===== config.mk =====
export PLATFORM = asap7
export DESIGN_NAME = pipe_stage_buf
export DESIGN_NICKNAME = d
export VERILOG_FILES = /design/src/rtl/pipe_pkg.sv /design/src/rtl/pipe_buf_perf_cnt.sv /design/src/rtl/pipe_stage_buf.sv
export SDC_FILE = /design/constraint.sdc
export NUM_CORES = 1
export LEC_CHECK = 0
export ABC_AREA = 0
export BUFFER_PORTS_ARGS = -buffer_cell BUFx2_ASAP7_75t_R
export CORE_AREA = 1.5 1.5 8.3 15.1
export CORNER = WC
export DETAILED_ROUTE_END_ITERATION = 6
export DIE_AREA = 0 0 9.8 16.6
export PLACE_DENSITY = 0.8
export SETUP_SLACK_MARGIN = 2.0
export SYNTH_ARGS = -nofsm -noshare
export SYNTH_HDL_FRONTEND = slang
export SYNTH_HIERARCHICAL = 1
export SYNTH_MINIMUM_KEEP_SIZE = 0
export SYNTH_SLANG_ARGS = --single-unit

===== constraint.sdc =====
# times in ps, capacitances in fF
create_clock -name clk -period 630 [get_ports clk]
set_clock_uncertainty 10 [all_clocks]
set_input_delay 126 -clock clk [delete_from_list [all_inputs] [get_ports clk]]
set_output_delay 126 -clock clk [all_outputs]
set_load 5 [all_outputs]

===== src/rtl/pipe_pkg.sv =====
// Shared types for the elastic pipeline-stage buffer.
// Optional perf counters are enabled with PIPE_STAGE_BUF_PERF_EN.
package pipe_pkg;

   // The encoding doubles as the occupancy count.
   typedef enum logic [1:0] {
      PB_EMPTY = 2'd0,
      PB_FULL  = 2'd1,
      PB_SKID  = 2'd2
   } pipe_buf_state_e;

   localparam int PERF_CNT_W  = 32;
   localparam int FLUSH_CNT_W = 16;

endpackage


===== src/rtl/pipe_buf_perf_cnt.sv =====
// Stall, bubble and flush event counters for pipe_stage_buf.
// Counters wrap on overflow; present only under PIPE_STAGE_BUF_PERF_EN.
module pipe_buf_perf_cnt
   import pipe_pkg::*;
(
   input  logic                   clk,
   input  logic                   rst,
   input  logic                   out_valid,
   input  logic                   out_ready,
   input  logic                   flush,
   input  logic [1:0]             occupancy,
   output logic [PERF_CNT_W-1:0]  stall_cnt,
   output logic [PERF_CNT_W-1:0]  bubble_cnt,
   output logic [FLUSH_CNT_W-1:0] flush_cnt
);

   logic stall_ev, bubble_ev, flush_ev;

   assign stall_ev  = out_valid & ~out_ready;
   assign bubble_ev = ~out_valid & out_ready;
   // A flush of an already empty stage discards nothing, so it is not counted.
   assign flush_ev  = flush & (occupancy != 2'd0);

   always_ff @(posedge clk or posedge rst) begin
      if (rst) begin
         stall_cnt  <= '0;
         bubble_cnt <= '0;
         flush_cnt  <= '0;
      end else begin
         if (stall_ev)  stall_cnt  <= stall_cnt + 1'b1;
         if (bubble_ev) bubble_cnt <= bubble_cnt + 1'b1;
         if (flush_ev)  flush_cnt  <= flush_cnt + 1'b1;
      end
   end

endmodule


===== src/rtl/pipe_stage_buf.sv =====
// Elastic pipeline-stage register with a 2-entry skid buffer and registered in_ready.
// Define PIPE_STAGE_BUF_PERF_EN to add stall/bubble/flush counter outputs.
module pipe_stage_buf
   import pipe_pkg::*;
#(
   parameter int               WIDTH     = 32,
   parameter logic [WIDTH-1:0] RESET_VAL = '0
) (
   input  logic                   clk,
   input  logic                   rst,
   input  logic                   in_valid,
   output logic                   in_ready,
   input  logic [WIDTH-1:0]       in_data,
   output logic                   out_valid,
   input  logic                   out_ready,
   output logic [WIDTH-1:0]       out_data,
   input  logic                   flush,
   output logic [1:0]             occupancy
`ifdef PIPE_STAGE_BUF_PERF_EN
   ,
   output logic [PERF_CNT_W-1:0]  stall_cnt,
   output logic [PERF_CNT_W-1:0]  bubble_cnt,
   output logic [FLUSH_CNT_W-1:0] flush_cnt
`endif
);

   pipe_buf_state_e  state_q, state_d;
   logic             in_ready_q, out_valid_q;
   logic [WIDTH-1:0] main_q, skid_q;
   logic             accept, issue;
   logic             load_main, main_from_skid, load_skid;

   // Flush suppresses the accept; an issue in the same cycle still completes.
   assign accept = in_valid & in_ready_q & ~flush;
   assign issue  = out_valid_q & out_ready;

   always_comb begin
      state_d        = state_q;
      load_main      = 1'b0;
      main_from_skid = 1'b0;
      load_skid      = 1'b0;
      if (flush) begin
         state_d = PB_EMPTY;
      end else begin
         case (state_q)
            PB_EMPTY: begin
               if (accept) begin
                  state_d   = PB_FULL;
                  load_main = 1'b1;
               end
            end
            PB_FULL: begin
               if (accept && issue) begin
                  load_main = 1'b1;
               end else if (issue) begin
                  state_d = PB_EMPTY;
               end else if (accept) begin
                  state_d   = PB_SKID;
                  load_skid = 1'b1;
               end
            end
            PB_SKID: begin
               if (issue) begin
                  state_d        = PB_FULL;
                  load_main      = 1'b1;
                  main_from_skid = 1'b1;
               end
            end
            default: state_d = PB_EMPTY;
         endcase
      end
   end

   // Handshake flags come straight from flops so no ready path crosses the stage.
   always_ff @(posedge clk or posedge rst) begin
      if (rst) begin
         state_q     <= PB_EMPTY;
         in_ready_q  <= 1'b1;
         out_valid_q <= 1'b0;
      end else begin
         state_q     <= state_d;
         in_ready_q  <= (state_d != PB_SKID);
         out_valid_q <= (state_d != PB_EMPTY);
      end
   end

   always_ff @(posedge clk or posedge rst) begin
      if (rst) begin
         main_q <= RESET_VAL;
         skid_q <= RESET_VAL;
      end else begin
         if (load_main) main_q <= main_from_skid ? skid_q : in_data;
         if (load_skid) skid_q <= in_data;
      end
   end

   assign in_ready  = in_ready_q;
   assign out_valid = out_valid_q;
   assign out_data  = main_q;
   assign occupancy = state_q;

   always_ff @(posedge clk) begin
      if (!rst) assert (occupancy != 2'd3) else $error("pipe_stage_buf: illegal occupancy 3");
   end

`ifdef PIPE_STAGE_BUF_PERF_EN
   pipe_buf_perf_cnt u_perf (
      .clk        (clk),
      .rst        (rst),
      .out_valid  (out_valid_q),
      .out_ready  (out_ready),
      .flush      (flush),
      .occupancy  (occupancy),
      .stall_cnt  (stall_cnt),
      .bubble_cnt (bubble_cnt),
      .flush_cnt  (flush_cnt)
   );
`endif

endmodule


==> summary.txt, run 1 <==
Outcome
  • Status: complete, no violations

STA
  • RSZ-0062 raised after global routing: no
  • Final Cycle Share: 0.837
  • Finish-stage setup viols: 0
  • Min setup slack post-route: 103 ps
  • Setup TNS: 0 ps
  • Tmin final: approximately 530 ps
  • Final Hold Vio Count: 0
  • Max-slew violations: 0
  • Slew HR: 0.185
  • Pin slew with the least headroom to its limit: roughly 260 ps
  • Fmax: 1900 MHz

Worst setup path
  • Worst setup startpoint: occupancy[0]$_DFF_PP0_
  • Origin of the critical flop-to-flop path: occupancy[0]$_DFF_PP0_
  • Critical Path Max Stage Delay: 133 ps
  • RR Endpoint: out_data[0]$_DFFE_PP0P_
  • Gate family responsible for the most delay along the worst path: compound AO/OA/AOI/OAI gates
  • Buf/Inv on CP: 0
  • Critical Path RT: 681 ps
  • Arrival @ worst endpoint: slightly below 600 ps
  • Crit Path Max Fanout: 34
  • Cell mode on critical path: AO21x2
  • Crit path capture: out_data[0]$_DFFE_PP0P_
  • R2r setup slk: roughly 100 ps
  • Critical path class: flip-flop to flip-flop
  • Critical Path, Cell by Cell: AO21x2, NAND2x2, OA211x2, AO21x2
  • CP Capture Type: flip-flop
  • CP Depth: 4
  • Reg2reg path depth: 4
  • CP Launch Type: flip-flop
  • Slowest stage cell, crit path: NAND2x2

CTS
  • Skew-Pair Late Insertion Delay: approximately 91 ps
  • Root Buffer: BUFx4
  • CTS resizes: 0
  • # clock sinks: 68
  • Hold-fix buffers, CTS: 0
  • Clk slew on worst S/H paths: ~32 ps
  • CTS tree: done
  • CTS Buf Count: 9
  • H-tree levels: 3
  • Clock Path Buffers: 2
  • Postcts setup bufs: 0

Yosys
  • Mapped Avg Cell Area: approximately 0.14 µm²
  • Synthesized flop and latch total: 68
  • Yosys warns: 32
  • Mapped Cells: 345
  • Netlist cell types: 22
  • XOR/XNOR Fraction of Synth Area: 0
  • Compound-cell area share of the yosys netlist: 0.298
  • Post-synthesis adder-cell area fraction: 0
  • Largest family of logic cells by synthesized area: compound AO/OA/AOI/OAI gates
  • Post-synthesis simple-gate area fraction: 0.0732
  • Sequential area share after synthesis: 0.522
  • Synthesized area: 49.4 µm²

Routing
  • Iter 0 DRT Violations: roughly 120
  • Drt wl/cell: 1.76 µm
  • DRT Pass-1 Iters: 3
  • Via/cell ratio: 6.12
  • DR vias: 3563
  • Drt total wl: between 1000 and 1500 µm
  • Routed Antenna Nets: 0
  • Number of remaining DRC errors: 0

Placed design
  • Port bufs: around 70
  • DP Worst Slack: around 100 ps
  • HPWL after DPL: between 700 and 800 µm
  • Routability congestion estimate: 0.557
  • Cell Area, Placed: between 50 and 60 µm²

Worst hold path
  • Hold Path Class: input port to flip-flop
  • Hold Path Stages: 2

Final layout
  • Post-layout instance area: between 60 and 70 µm²
  • Area delta synth->final: 23.6%
  • Diode count: 0
  • Share of cells above drive strength 1: 0.376
  • Final #Nets: approximately 520

GRT
  • GRT Util Overall: 0.0790
  • First-pass GRT wire length: around 1700 µm
  • Pin count of the biggest net entering global routing: a little under 60
  • Gr ovfl total: 0
  • Vias in the first global route: around 3400

Die
  • Core area: between 80 and 90 µm²
  • Initial Util: 0.553
  • Num ports: 73
  • Die area: between 150 and 200 µm²
  • Row cnt: 49
  • DIE WIDTH: a little under 10 µm
  • Die H: about 17 µm

Power
  • Total leakage power: roughly 520 nW
  • VDD IR max: roughly 1.5 mV
  • Pwr dens: 5980 mW/mm²

Flow run
  • Maxcap violations: 0
[per-stage QoR]
stage / hold WS [ps] / util / std cells / total power, mW
6_report: 43.5 / 0.683 / 582 / 0.365
4_1_cts: 41.4 / 0.683 / 582 / 0.365
5_1_grt: 38.9 / 0.683 / 582 / 0.377
3_5_place_dp: 76.2 / 0.663 / 567 / 0.293
3_3_place_gp: 75.6 / 0.663 / 567 / 0.290
2_1_floorplan: 74.3 / - / 412 / 0.267
[routing by layer]
| metal | GRT usage | share of wire | wire length (µm) |
|---|---|---|---|
| M4 | 0.0273 | 0.086 | 88 |
| M3 | 0.165 | 0.53 | 545 |
| M2 | 0.162 | 0.34 | 347 |
| M6 | 0 | 0 | 0 |
| M7 | 0 | 0 | 0 |
| M5 | 0.0302 | 0.041 | 42 |
[cell usage in the layout (no fill, tap or decap), types with 6 or more instances in the layout]
master	instances
AO21x1	43
AO21x2	6
AOI21x1	26
BUFx2	80
BUFx4	9
DFFASRHQNx1	68
INVx1	67
NAND2x1	25
OA211x2	32
OA21x2	35
TIEHIx1	68
[state kept, by name, indices dropped and copies added, names as in the netlist]
signal / cells
out_data: 32
out_valid: 1
skid_q: 32
occupancy: 2
in_ready: 1
[cells by family (layout without fill, tap and decap cells)]
family | Yosys count | after routing
compound gates | 142 | 142
buf+inv | 96 | 168
simple gates | 38 | 38
flops | 68 | 68
other cells | 1 | 68
[worst min path at each step]
| stage | startpoint | to | slack, ps |
|---|---|---|---|
| 2_1_floorplan | skid_q[10]$_DFFE_PP0P_ | out_data[10]$_DFFE_PP0P_ | 74 |
| 3_3_place_gp | skid_q[29]$_DFFE_PP0P_ | out_data[29]$_DFFE_PP0P_ | 76 |
| 3_5_place_dp | skid_q[17]$_DFFE_PP0P_ | out_data[17]$_DFFE_PP0P_ | 76 |
| 4_1_cts | flush | out_valid$_DFF_PP0_ | 41 |
| 5_1_grt | flush | out_valid$_DFF_PP0_ | 39 |
| 6_report | flush | out_valid$_DFF_PP0_ | 43 |
[cell type report]
type / count / area [µm²]
fillers: 499 / 28.3
flip-flops and latches: 68 / 25.8
tie cells: 68 / 2.97
inverters: 73 / 3.32
repair buffers: 80 / 5.95
clock buffers: 15 / 1.82
well taps: 98 / 2.86
multi-input cells: 180 / 18.3
[report_power, final]
part           internal, mW  switching [mW]
clock                0.0411          0.0331
combinational        0.0664          0.0654
sequential            0.137          0.0210
[Yosys cell counts]
cell type	count	share of area
OA21x2	35	0.072
AOI21x1	26	0.061
AND4x1	1	0.0021
BUFx3	9	0.016
INVx4	1	0.0018
BUFx4f	1	0.0024
OR4x1	1	0.0021
OR3x1	2	0.0035
TIEHIx1	1	0.00089
BUFx6f	1	0.0030
AND4x2	1	0.0024
BUFx2	12	0.018
NAND2x2	4	0.012
AND3x1	1	0.0018
AO21x1	43	0.076
DFFASRHQNx1	68	0.52
AND2x2	3	0.0053
OA211x2	32	0.076
INVx1	68	0.060
INVx2	4	0.0047
NAND2x1	25	0.044
AO21x2	6	0.012
No activity file was read; power rests on OpenSTA's default activity.
==> inputs of run 2 (changes only) <==
- CORE_AREA: 1.5 1.5 8.3 15.1 -> 1.5 1.5 8.6 15.8
- DIE_AREA: 0 0 9.8 16.6 -> 0 0 10.1 17.3
- PLACE_DENSITY: 0.8 -> 0.77
- clock period: 630 -> 440 ps (I/O delays scaled with it)
==> run 2 against run 1 <==
Clock-buffer cell count stayed put. Worst hold slack got worse by 33 ps. Flip-flop and latch count stayed put. Final cell count up 2.7%. Non-clock buffer count up 8. Total power rose by 48%. Sequential share of layout area decreased by 1.1 points. Clock power grew 63%. Worst setup slack worse by 86 ps. Fmax increased by 24%. Global-route usage is 0.34 points lower. First-iteration DRC count is 30% lower.
==> summary.txt, run 2 (synthesized netlist as in run 1, its figures left out) <==
Outcome
  • Status: complete, no violations

Routing
  • Number of remaining DRC errors: 0
  • DRT Pass-1 Iters: 3
  • Drt wl/cell: around 1.8 µm
  • Iter 0 DRT Violations: 85
  • Routed Antenna Nets: 0
  • DR vias: roughly 3600
  • Via/cell ratio: ~6
  • Drt total wl: between 1000 and 1500 µm

Worst setup path
  • Critical path class: flip-flop to flip-flop
  • Worst setup startpoint: occupancy[0]$_DFF_PP0_
  • Arrival @ worst endpoint: about 470 ps
  • Buf/Inv on CP: 1
  • RR Endpoint: out_data[26]$_DFFE_PP0P_
  • Crit Path Max Fanout: 18
  • CP Depth: 5
  • Reg2reg path depth: 5
  • Critical Path Max Stage Delay: 126 ps
  • CP Launch Type: flip-flop
  • Slowest stage cell, crit path: DFFASRHQNx1
  • Critical Path, Cell by Cell: AO21x2, BUFx6f, AO21x1, OA211x2, AOI21x1
  • Gate family responsible for the most delay along the worst path: compound AO/OA/AOI/OAI gates
  • CP Capture Type: flip-flop
  • Origin of the critical flop-to-flop path: occupancy[0]$_DFF_PP0_
  • Critical Path RT: 490 ps
  • R2r setup slk: roughly 16 ps

Power
  • Pwr dens: between 8000 and 9000 mW/mm²
  • VDD IR max: 2.12 mV
  • Final Power: between 0.5 and 0.6 mW
  • Total leakage power: approximately 560 nW

CTS
  • Clk slew on worst S/H paths: approximately 33 ps
  • # clock sinks: 68
  • Postcts setup bufs: 0
  • Clock Path Buffers: 2
  • Skew-Pair Late Insertion Delay: 90 ps
  • H-tree levels: 3
  • CTS Buf Count: 9
  • Root Buffer: BUFx4
  • CTS tree: done

Final layout
  • Commonest non-fill, non-tap cells in the layout: BUFx2 (79), DFFASRHQNx1 (68), TIEHIx1 (68)
  • FILL cells: 540
  • Share of cells above drive strength 1: 0.389
  • Final #Nets: 526
  • Area delta synth->final: 27.1%
  • Most common cell after layout, fill and taps aside: BUFx2
  • Core Util, Final: 0.632
  • Multi-input gate area: between 15 and 20 µm²
  • Diode count: 0
  • Reg area: between 20 and 30 µm²
  • Post-layout instance area: around 63 µm²

STA
  • Slew HR: 0.605
  • WHS: ~11 ps
  • Pin slew with the least headroom to its limit: ~130 ps
  • Finish-stage setup viols: 0
  • RSZ-0062 raised after global routing: no
  • Final Hold Vio Count: 0
  • Final Cycle Share: 0.963
  • Tmin final: around 420 ps
  • Fmax: ~2400 MHz
  • Max-slew violations: 0

GRT
  • GR Layer Usage M3: 0.159
  • Most used routing layer: M3
  • M4 usage: 0.0212
  • First-pass GRT wire length: 1690 µm
  • Pin count of the biggest net entering global routing: 35
  • GRT Util Overall: 0.0756
  • M2 Resource Use GR: 0.153
  • Gr ovfl total: 0
  • Vias in the first global route: between 3000 and 4000

Placed design
  • Port bufs: 72
  • HPWL after DPL: approximately 740 µm
  • Cell Area, Placed: roughly 60 µm²
  • Routability congestion estimate: between 0.5 and 0.6

Die
  • DIE WIDTH: a little over 10 µm
  • Die H: about 17 µm
  • Core area: a little under 100 µm²
  • Initial Util: 0.497
  • Die area: about 170 µm²
  • Row cnt: 52
  • Num ports: 73

Flow run
  • Maxcap violations: 0

Worst hold path
  • Hold Path Class: input port to asynchronous set/reset pin
==> run 2: cell types whose count changed in the layout (fill, tap and decap cells not counted) <==
cell / previous run / this run
BUFx10: 2 / 4
BUFx2: 80 / 79
BUFx3: 0 / 1
BUFx6f: 1 / 7
INVx3: 1 / 2
NAND2x2: 4 / 5
==> run 2: through the flow <==
stage | setup slack [ps] | cells | setup TNS [ps]
after floorplan | 24.9 | 412 | 0
after global placement | 1.77 | 580 | 0
after detailed placement | -1.21 | 580 | -3.70
after CTS | 10.9 | 597 | 0
after global routing | 9.36 | 598 | 0
final | 16.3 | 598 | 0
==> run 2: per-layer routing <==
layer  wire, µm  part of all wire
M3          564              0.54
M6            0                 0
M7            0                 0
M2          344              0.33
M4           86             0.082
M5           54             0.051
==> run 2: final cells by class <==
type                       instances  area share
clock buffer                      15      0.0332
sequential                        68       0.411
timing repair buffer              88       0.111
inverter                          73      0.0530
multi-input combinational        181       0.295
tie                               68      0.0474
clock inverter                     1     0.00116
tap                              104      0.0483
==> run 2: where the power goes <==
group | switching [mW] | internal [mW]
Combinational | 0.0940 | 0.0969
Sequential | 0.0298 | 0.196
Clock | 0.0495 | 0.0710
Total | 0.173 | 0.364
==> run 2: worst max-delay path by stage <==
stage / to / slack (ps)
floorplan: skid_q[19]$_DFFE_PP0P_ / 25
global placement: out_data[1]$_DFFE_PP0P_ / 2
detailed placement: out_data[18]$_DFFE_PP0P_ / -1
CTS: out_data[11]$_DFFE_PP0P_ / 11
global route: out_data[26]$_DFFE_PP0P_ / 9
finish: out_data[26]$_DFFE_PP0P_ / 16
==> run 2: timing repair <==
action                                 CTS  global route
hold buffers                             0             1
endpoints found under the hold margin    0             1
pin swaps                                1             0
setup endpoints to repair                3             7
cloned                                   1             0
gates resized for setup                  0             1
==> inputs of run 3 (changes only) <==
- ABC_AREA: 0 -> 1
- CORE_AREA: 1.5 1.5 8.6 15.8 -> 1.5 1.5 9.3 17.2
- CTS_BUF_LIST: not set -> BUFx8_ASAP7_75t_R
- DIE_AREA: 0 0 10.1 17.3 -> 0 0 10.8 18.7
- PLACE_DENSITY: 0.77 -> 0.79
==> run 3 against run 2 <==
Worst hold slack improved by 15 ps. Flip-flop and latch count is the same. Final cell count grew 19%. Via count grew 19%. Routed wire length is 21% higher. Combinational power down 3%. Largest cell class is now multi-input combinational cells.
==> summary.txt, run 3 <==
Outcome
  • Status: complete, no violations

CTS
  • Clock Path Buffers: 2
  • Clk slew on worst S/H paths: about 23 ps
  • CTS Buf Count: 9
  • # clock sinks: 68
  • H-tree levels: 3
  • Hold-fix buffers, CTS: 0
  • CTS tree: done
  • Skew-Pair Late Insertion Delay: ~76 ps
  • Root Buffer: BUFx8

STA
  • Final Cycle Share: 0.974
  • Pin slew with the least headroom to its limit: 234 ps
  • RSZ-0062 raised after global routing: no
  • Max-slew violations: 0
  • Setup TNS: 0 ps
  • Slew HR: 0.270
  • Finish-stage setup viols: 0
  • Final Hold Vio Count: 0
  • Tmin final: around 430 ps
  • Fmax: 2330 MHz

Yosys
  • Top post-synthesis cells by area: DFFASRHQNx1 (40%), NAND3x1 (16%), NAND2x1 (13%)
  • Yosys top cell area share: 0.404
  • Compound-cell area share of the yosys netlist: 0.182
  • Post-synthesis adder-cell area fraction: 0
  • Area leader, netlist: DFFASRHQNx1
  • Mapped Avg Cell Area: about 0.14 µm²
  • Synthesized flop and latch total: approximately 70
  • XOR/XNOR Fraction of Synth Area: 0.00252
  • Synthesized area: between 60 and 70 µm²
  • Yosys warns: 32
  • Most instantiated cells after synthesis: NAND2x1 (98), INVx1 (72), DFFASRHQNx1 (68)
  • Sequential area share after synthesis: 0.404
  • Most used DFF post-synth: DFFASRHQNx1
  • Netlist cell types: 20
  • Post-synthesis simple-gate area fraction: 0.314
  • Post-synth ARST share: 1.00
  • Largest family of logic cells by synthesized area: simple AND/OR/NAND/NOR gates
  • Mapped Cells: 455
  • Most common cell in the netlist: NAND2x1

Power
  • Pwr dens: roughly 6700 mW/mm²
  • VDD IR max: between 1.5 and 2 mV
  • Total leakage power: 623 nW

Final layout
  • Post-layout instance area: between 70 and 80 µm²
  • Most common cell after layout, fill and taps aside: NAND2x1
  • Multi-input gate area: roughly 32 µm²
  • Final #Nets: ~630
  • Area delta synth->final: 20.9%
  • Diode count: 0
  • Core Util, Final: 0.644
  • FILL cells: roughly 640
  • Share of cells above drive strength 1: 0.248
  • Reg area: roughly 26 µm²
  • Commonest non-fill, non-tap cells in the layout: NAND2x1 (98), BUFx2 (78), INVx1 (71)

Die
  • Die area: 202 µm²
  • Initial Util: 0.533
  • Row cnt: 57
  • Die H: between 15 and 20 µm
  • DIE WIDTH: about 11 µm
  • Num ports: 73
  • Core area: 120 µm²

Worst setup path
  • CP Launch Type: flip-flop
  • CP Capture Type: flip-flop
  • Arrival @ worst endpoint: 464 ps
  • Crit path capture: skid_q[16]$_DFFE_PP0P_
  • Origin of the critical flop-to-flop path: occupancy[1]$_DFF_PP0_
  • Critical path class: flip-flop to flip-flop
  • Worst setup startpoint: occupancy[1]$_DFF_PP0_
  • Crit Path Max Fanout: 34
  • Critical Path RT: ~480 ps
  • R2r setup slk: ~12 ps
  • RR Endpoint: skid_q[16]$_DFFE_PP0P_
  • Reg2reg path depth: 7

Routing
  • M4 WL: around 110 µm
  • DRT Pass-1 Iters: 4
  • Number of remaining DRC errors: 0
  • Drt wl/cell: 1.79 µm
  • Routed M2 length: around 400 µm
  • M3 wire len: 714 µm
  • Iter 0 DRT Violations: 49
  • DR vias: 4300
  • Drt total wl: 1270 µm
  • Via/cell ratio: roughly 6.0
  • Routed Antenna Nets: 0

Placed design
  • Cell Area, Placed: between 70 and 80 µm²
  • HPWL after DPL: ~940 µm
  • Routability congestion estimate: 0.523
  • Port bufs: 72

GRT
  • Pin count of the biggest net entering global routing: 39
  • First-pass GRT wire length: 2030 µm
  • GRT Util Overall: 0.0795
  • Gr ovfl total: 0
  • Vias in the first global route: around 4200

Flow run
  • Maxcap violations: 0

Worst hold path
  • Hold Path Class: input port to asynchronous set/reset pin
[run 3: cell type report]
class | instances | share of cell area
multi-input combinational | 276 | 0.412
tap | 114 | 0.0431
timing repair buffer | 92 | 0.0958
inverter | 77 | 0.0456
clock buffer | 11 | 0.0250
sequential | 68 | 0.335
tie | 68 | 0.0386
clock inverter | 5 | 0.00549
[run 3: cells by family after synthesis]
family | after synthesis
buffers and inverters | 110
other | 1
flip-flops | 68
XOR/XNOR | 1
AO/OA/AOI/OAI | 103
AND/OR/NAND/NOR | 172
[run 3: worst min-delay path by stage]
| stage | cells past startpoint | endpoint | slack (ps) | start |
|---|---|---|---|---|
| after floorplan | 2 | skid_q[0]$_DFFE_PP0P_ | 90 | skid_q[0]$_DFFE_PP0P_ |
| after global placement | 3 | out_data[28]$_DFFE_PP0P_ | 86 | out_data[28]$_DFFE_PP0P_ |
| after detailed placement | 3 | out_data[22]$_DFFE_PP0P_ | 86 | out_data[22]$_DFFE_PP0P_ |
| after CTS | 2 | out_data[9]$_DFFE_PP0P_ | 27 | rst |
| after global routing | 2 | out_data[9]$_DFFE_PP0P_ | 25 | rst |
| final | 2 | out_data[9]$_DFFE_PP0P_ | 26 | rst |
[run 3: what timing repair did]
item | 4_1_cts | 5_1_grt
setup buffers | 0 | 1
gates resized for setup | 0 | 1
setup endpoints to repair | 0 | 13
endpoints found under the hold margin | 0 | 0
[run 3: worst max-delay path, cell delays in order (launching register included)]
cell and delay [ps]:
DFFASRHQNx1 109, INVx2 23, NOR2x1 32, INVx1 29, OR3x1 61, BUFx6f 52, NAND2x1 31, OA21x2 36
[run 3: metal layers]
| layer | part of all wire | global-route usage |
|---|---|---|
| M2 | 0.31 | 0.153 |
| M6 | 0 | 0 |
| M5 | 0.044 | 0.0300 |
| M3 | 0.56 | 0.180 |
| M7 | 0 | 0 |
| M4 | 0.083 | 0.0211 |
[run 3: power by group]
part	total, mW	switching, mW	internal [mW]	leakage (nW)
Clock	0.127	0.0566	0.0705	43.0
Combinational	0.185	0.112	0.0729	409
Sequential	0.205	0.0214	0.183	170
Total	0.517	0.190	0.327	623
[run 3: per-stage QoR]
stage               power (mW)  std cells  hold slack, ps  setup slack (ps)
floorplan                0.355        522            90.4              1.45
CTS                      0.519        710            26.6              6.92
global placement         0.389        694            85.8              23.9
global route             0.535        711            25.0              4.25
detailed placement       0.393        694            86.5              10.7
finish                   0.517        711            25.6              11.6
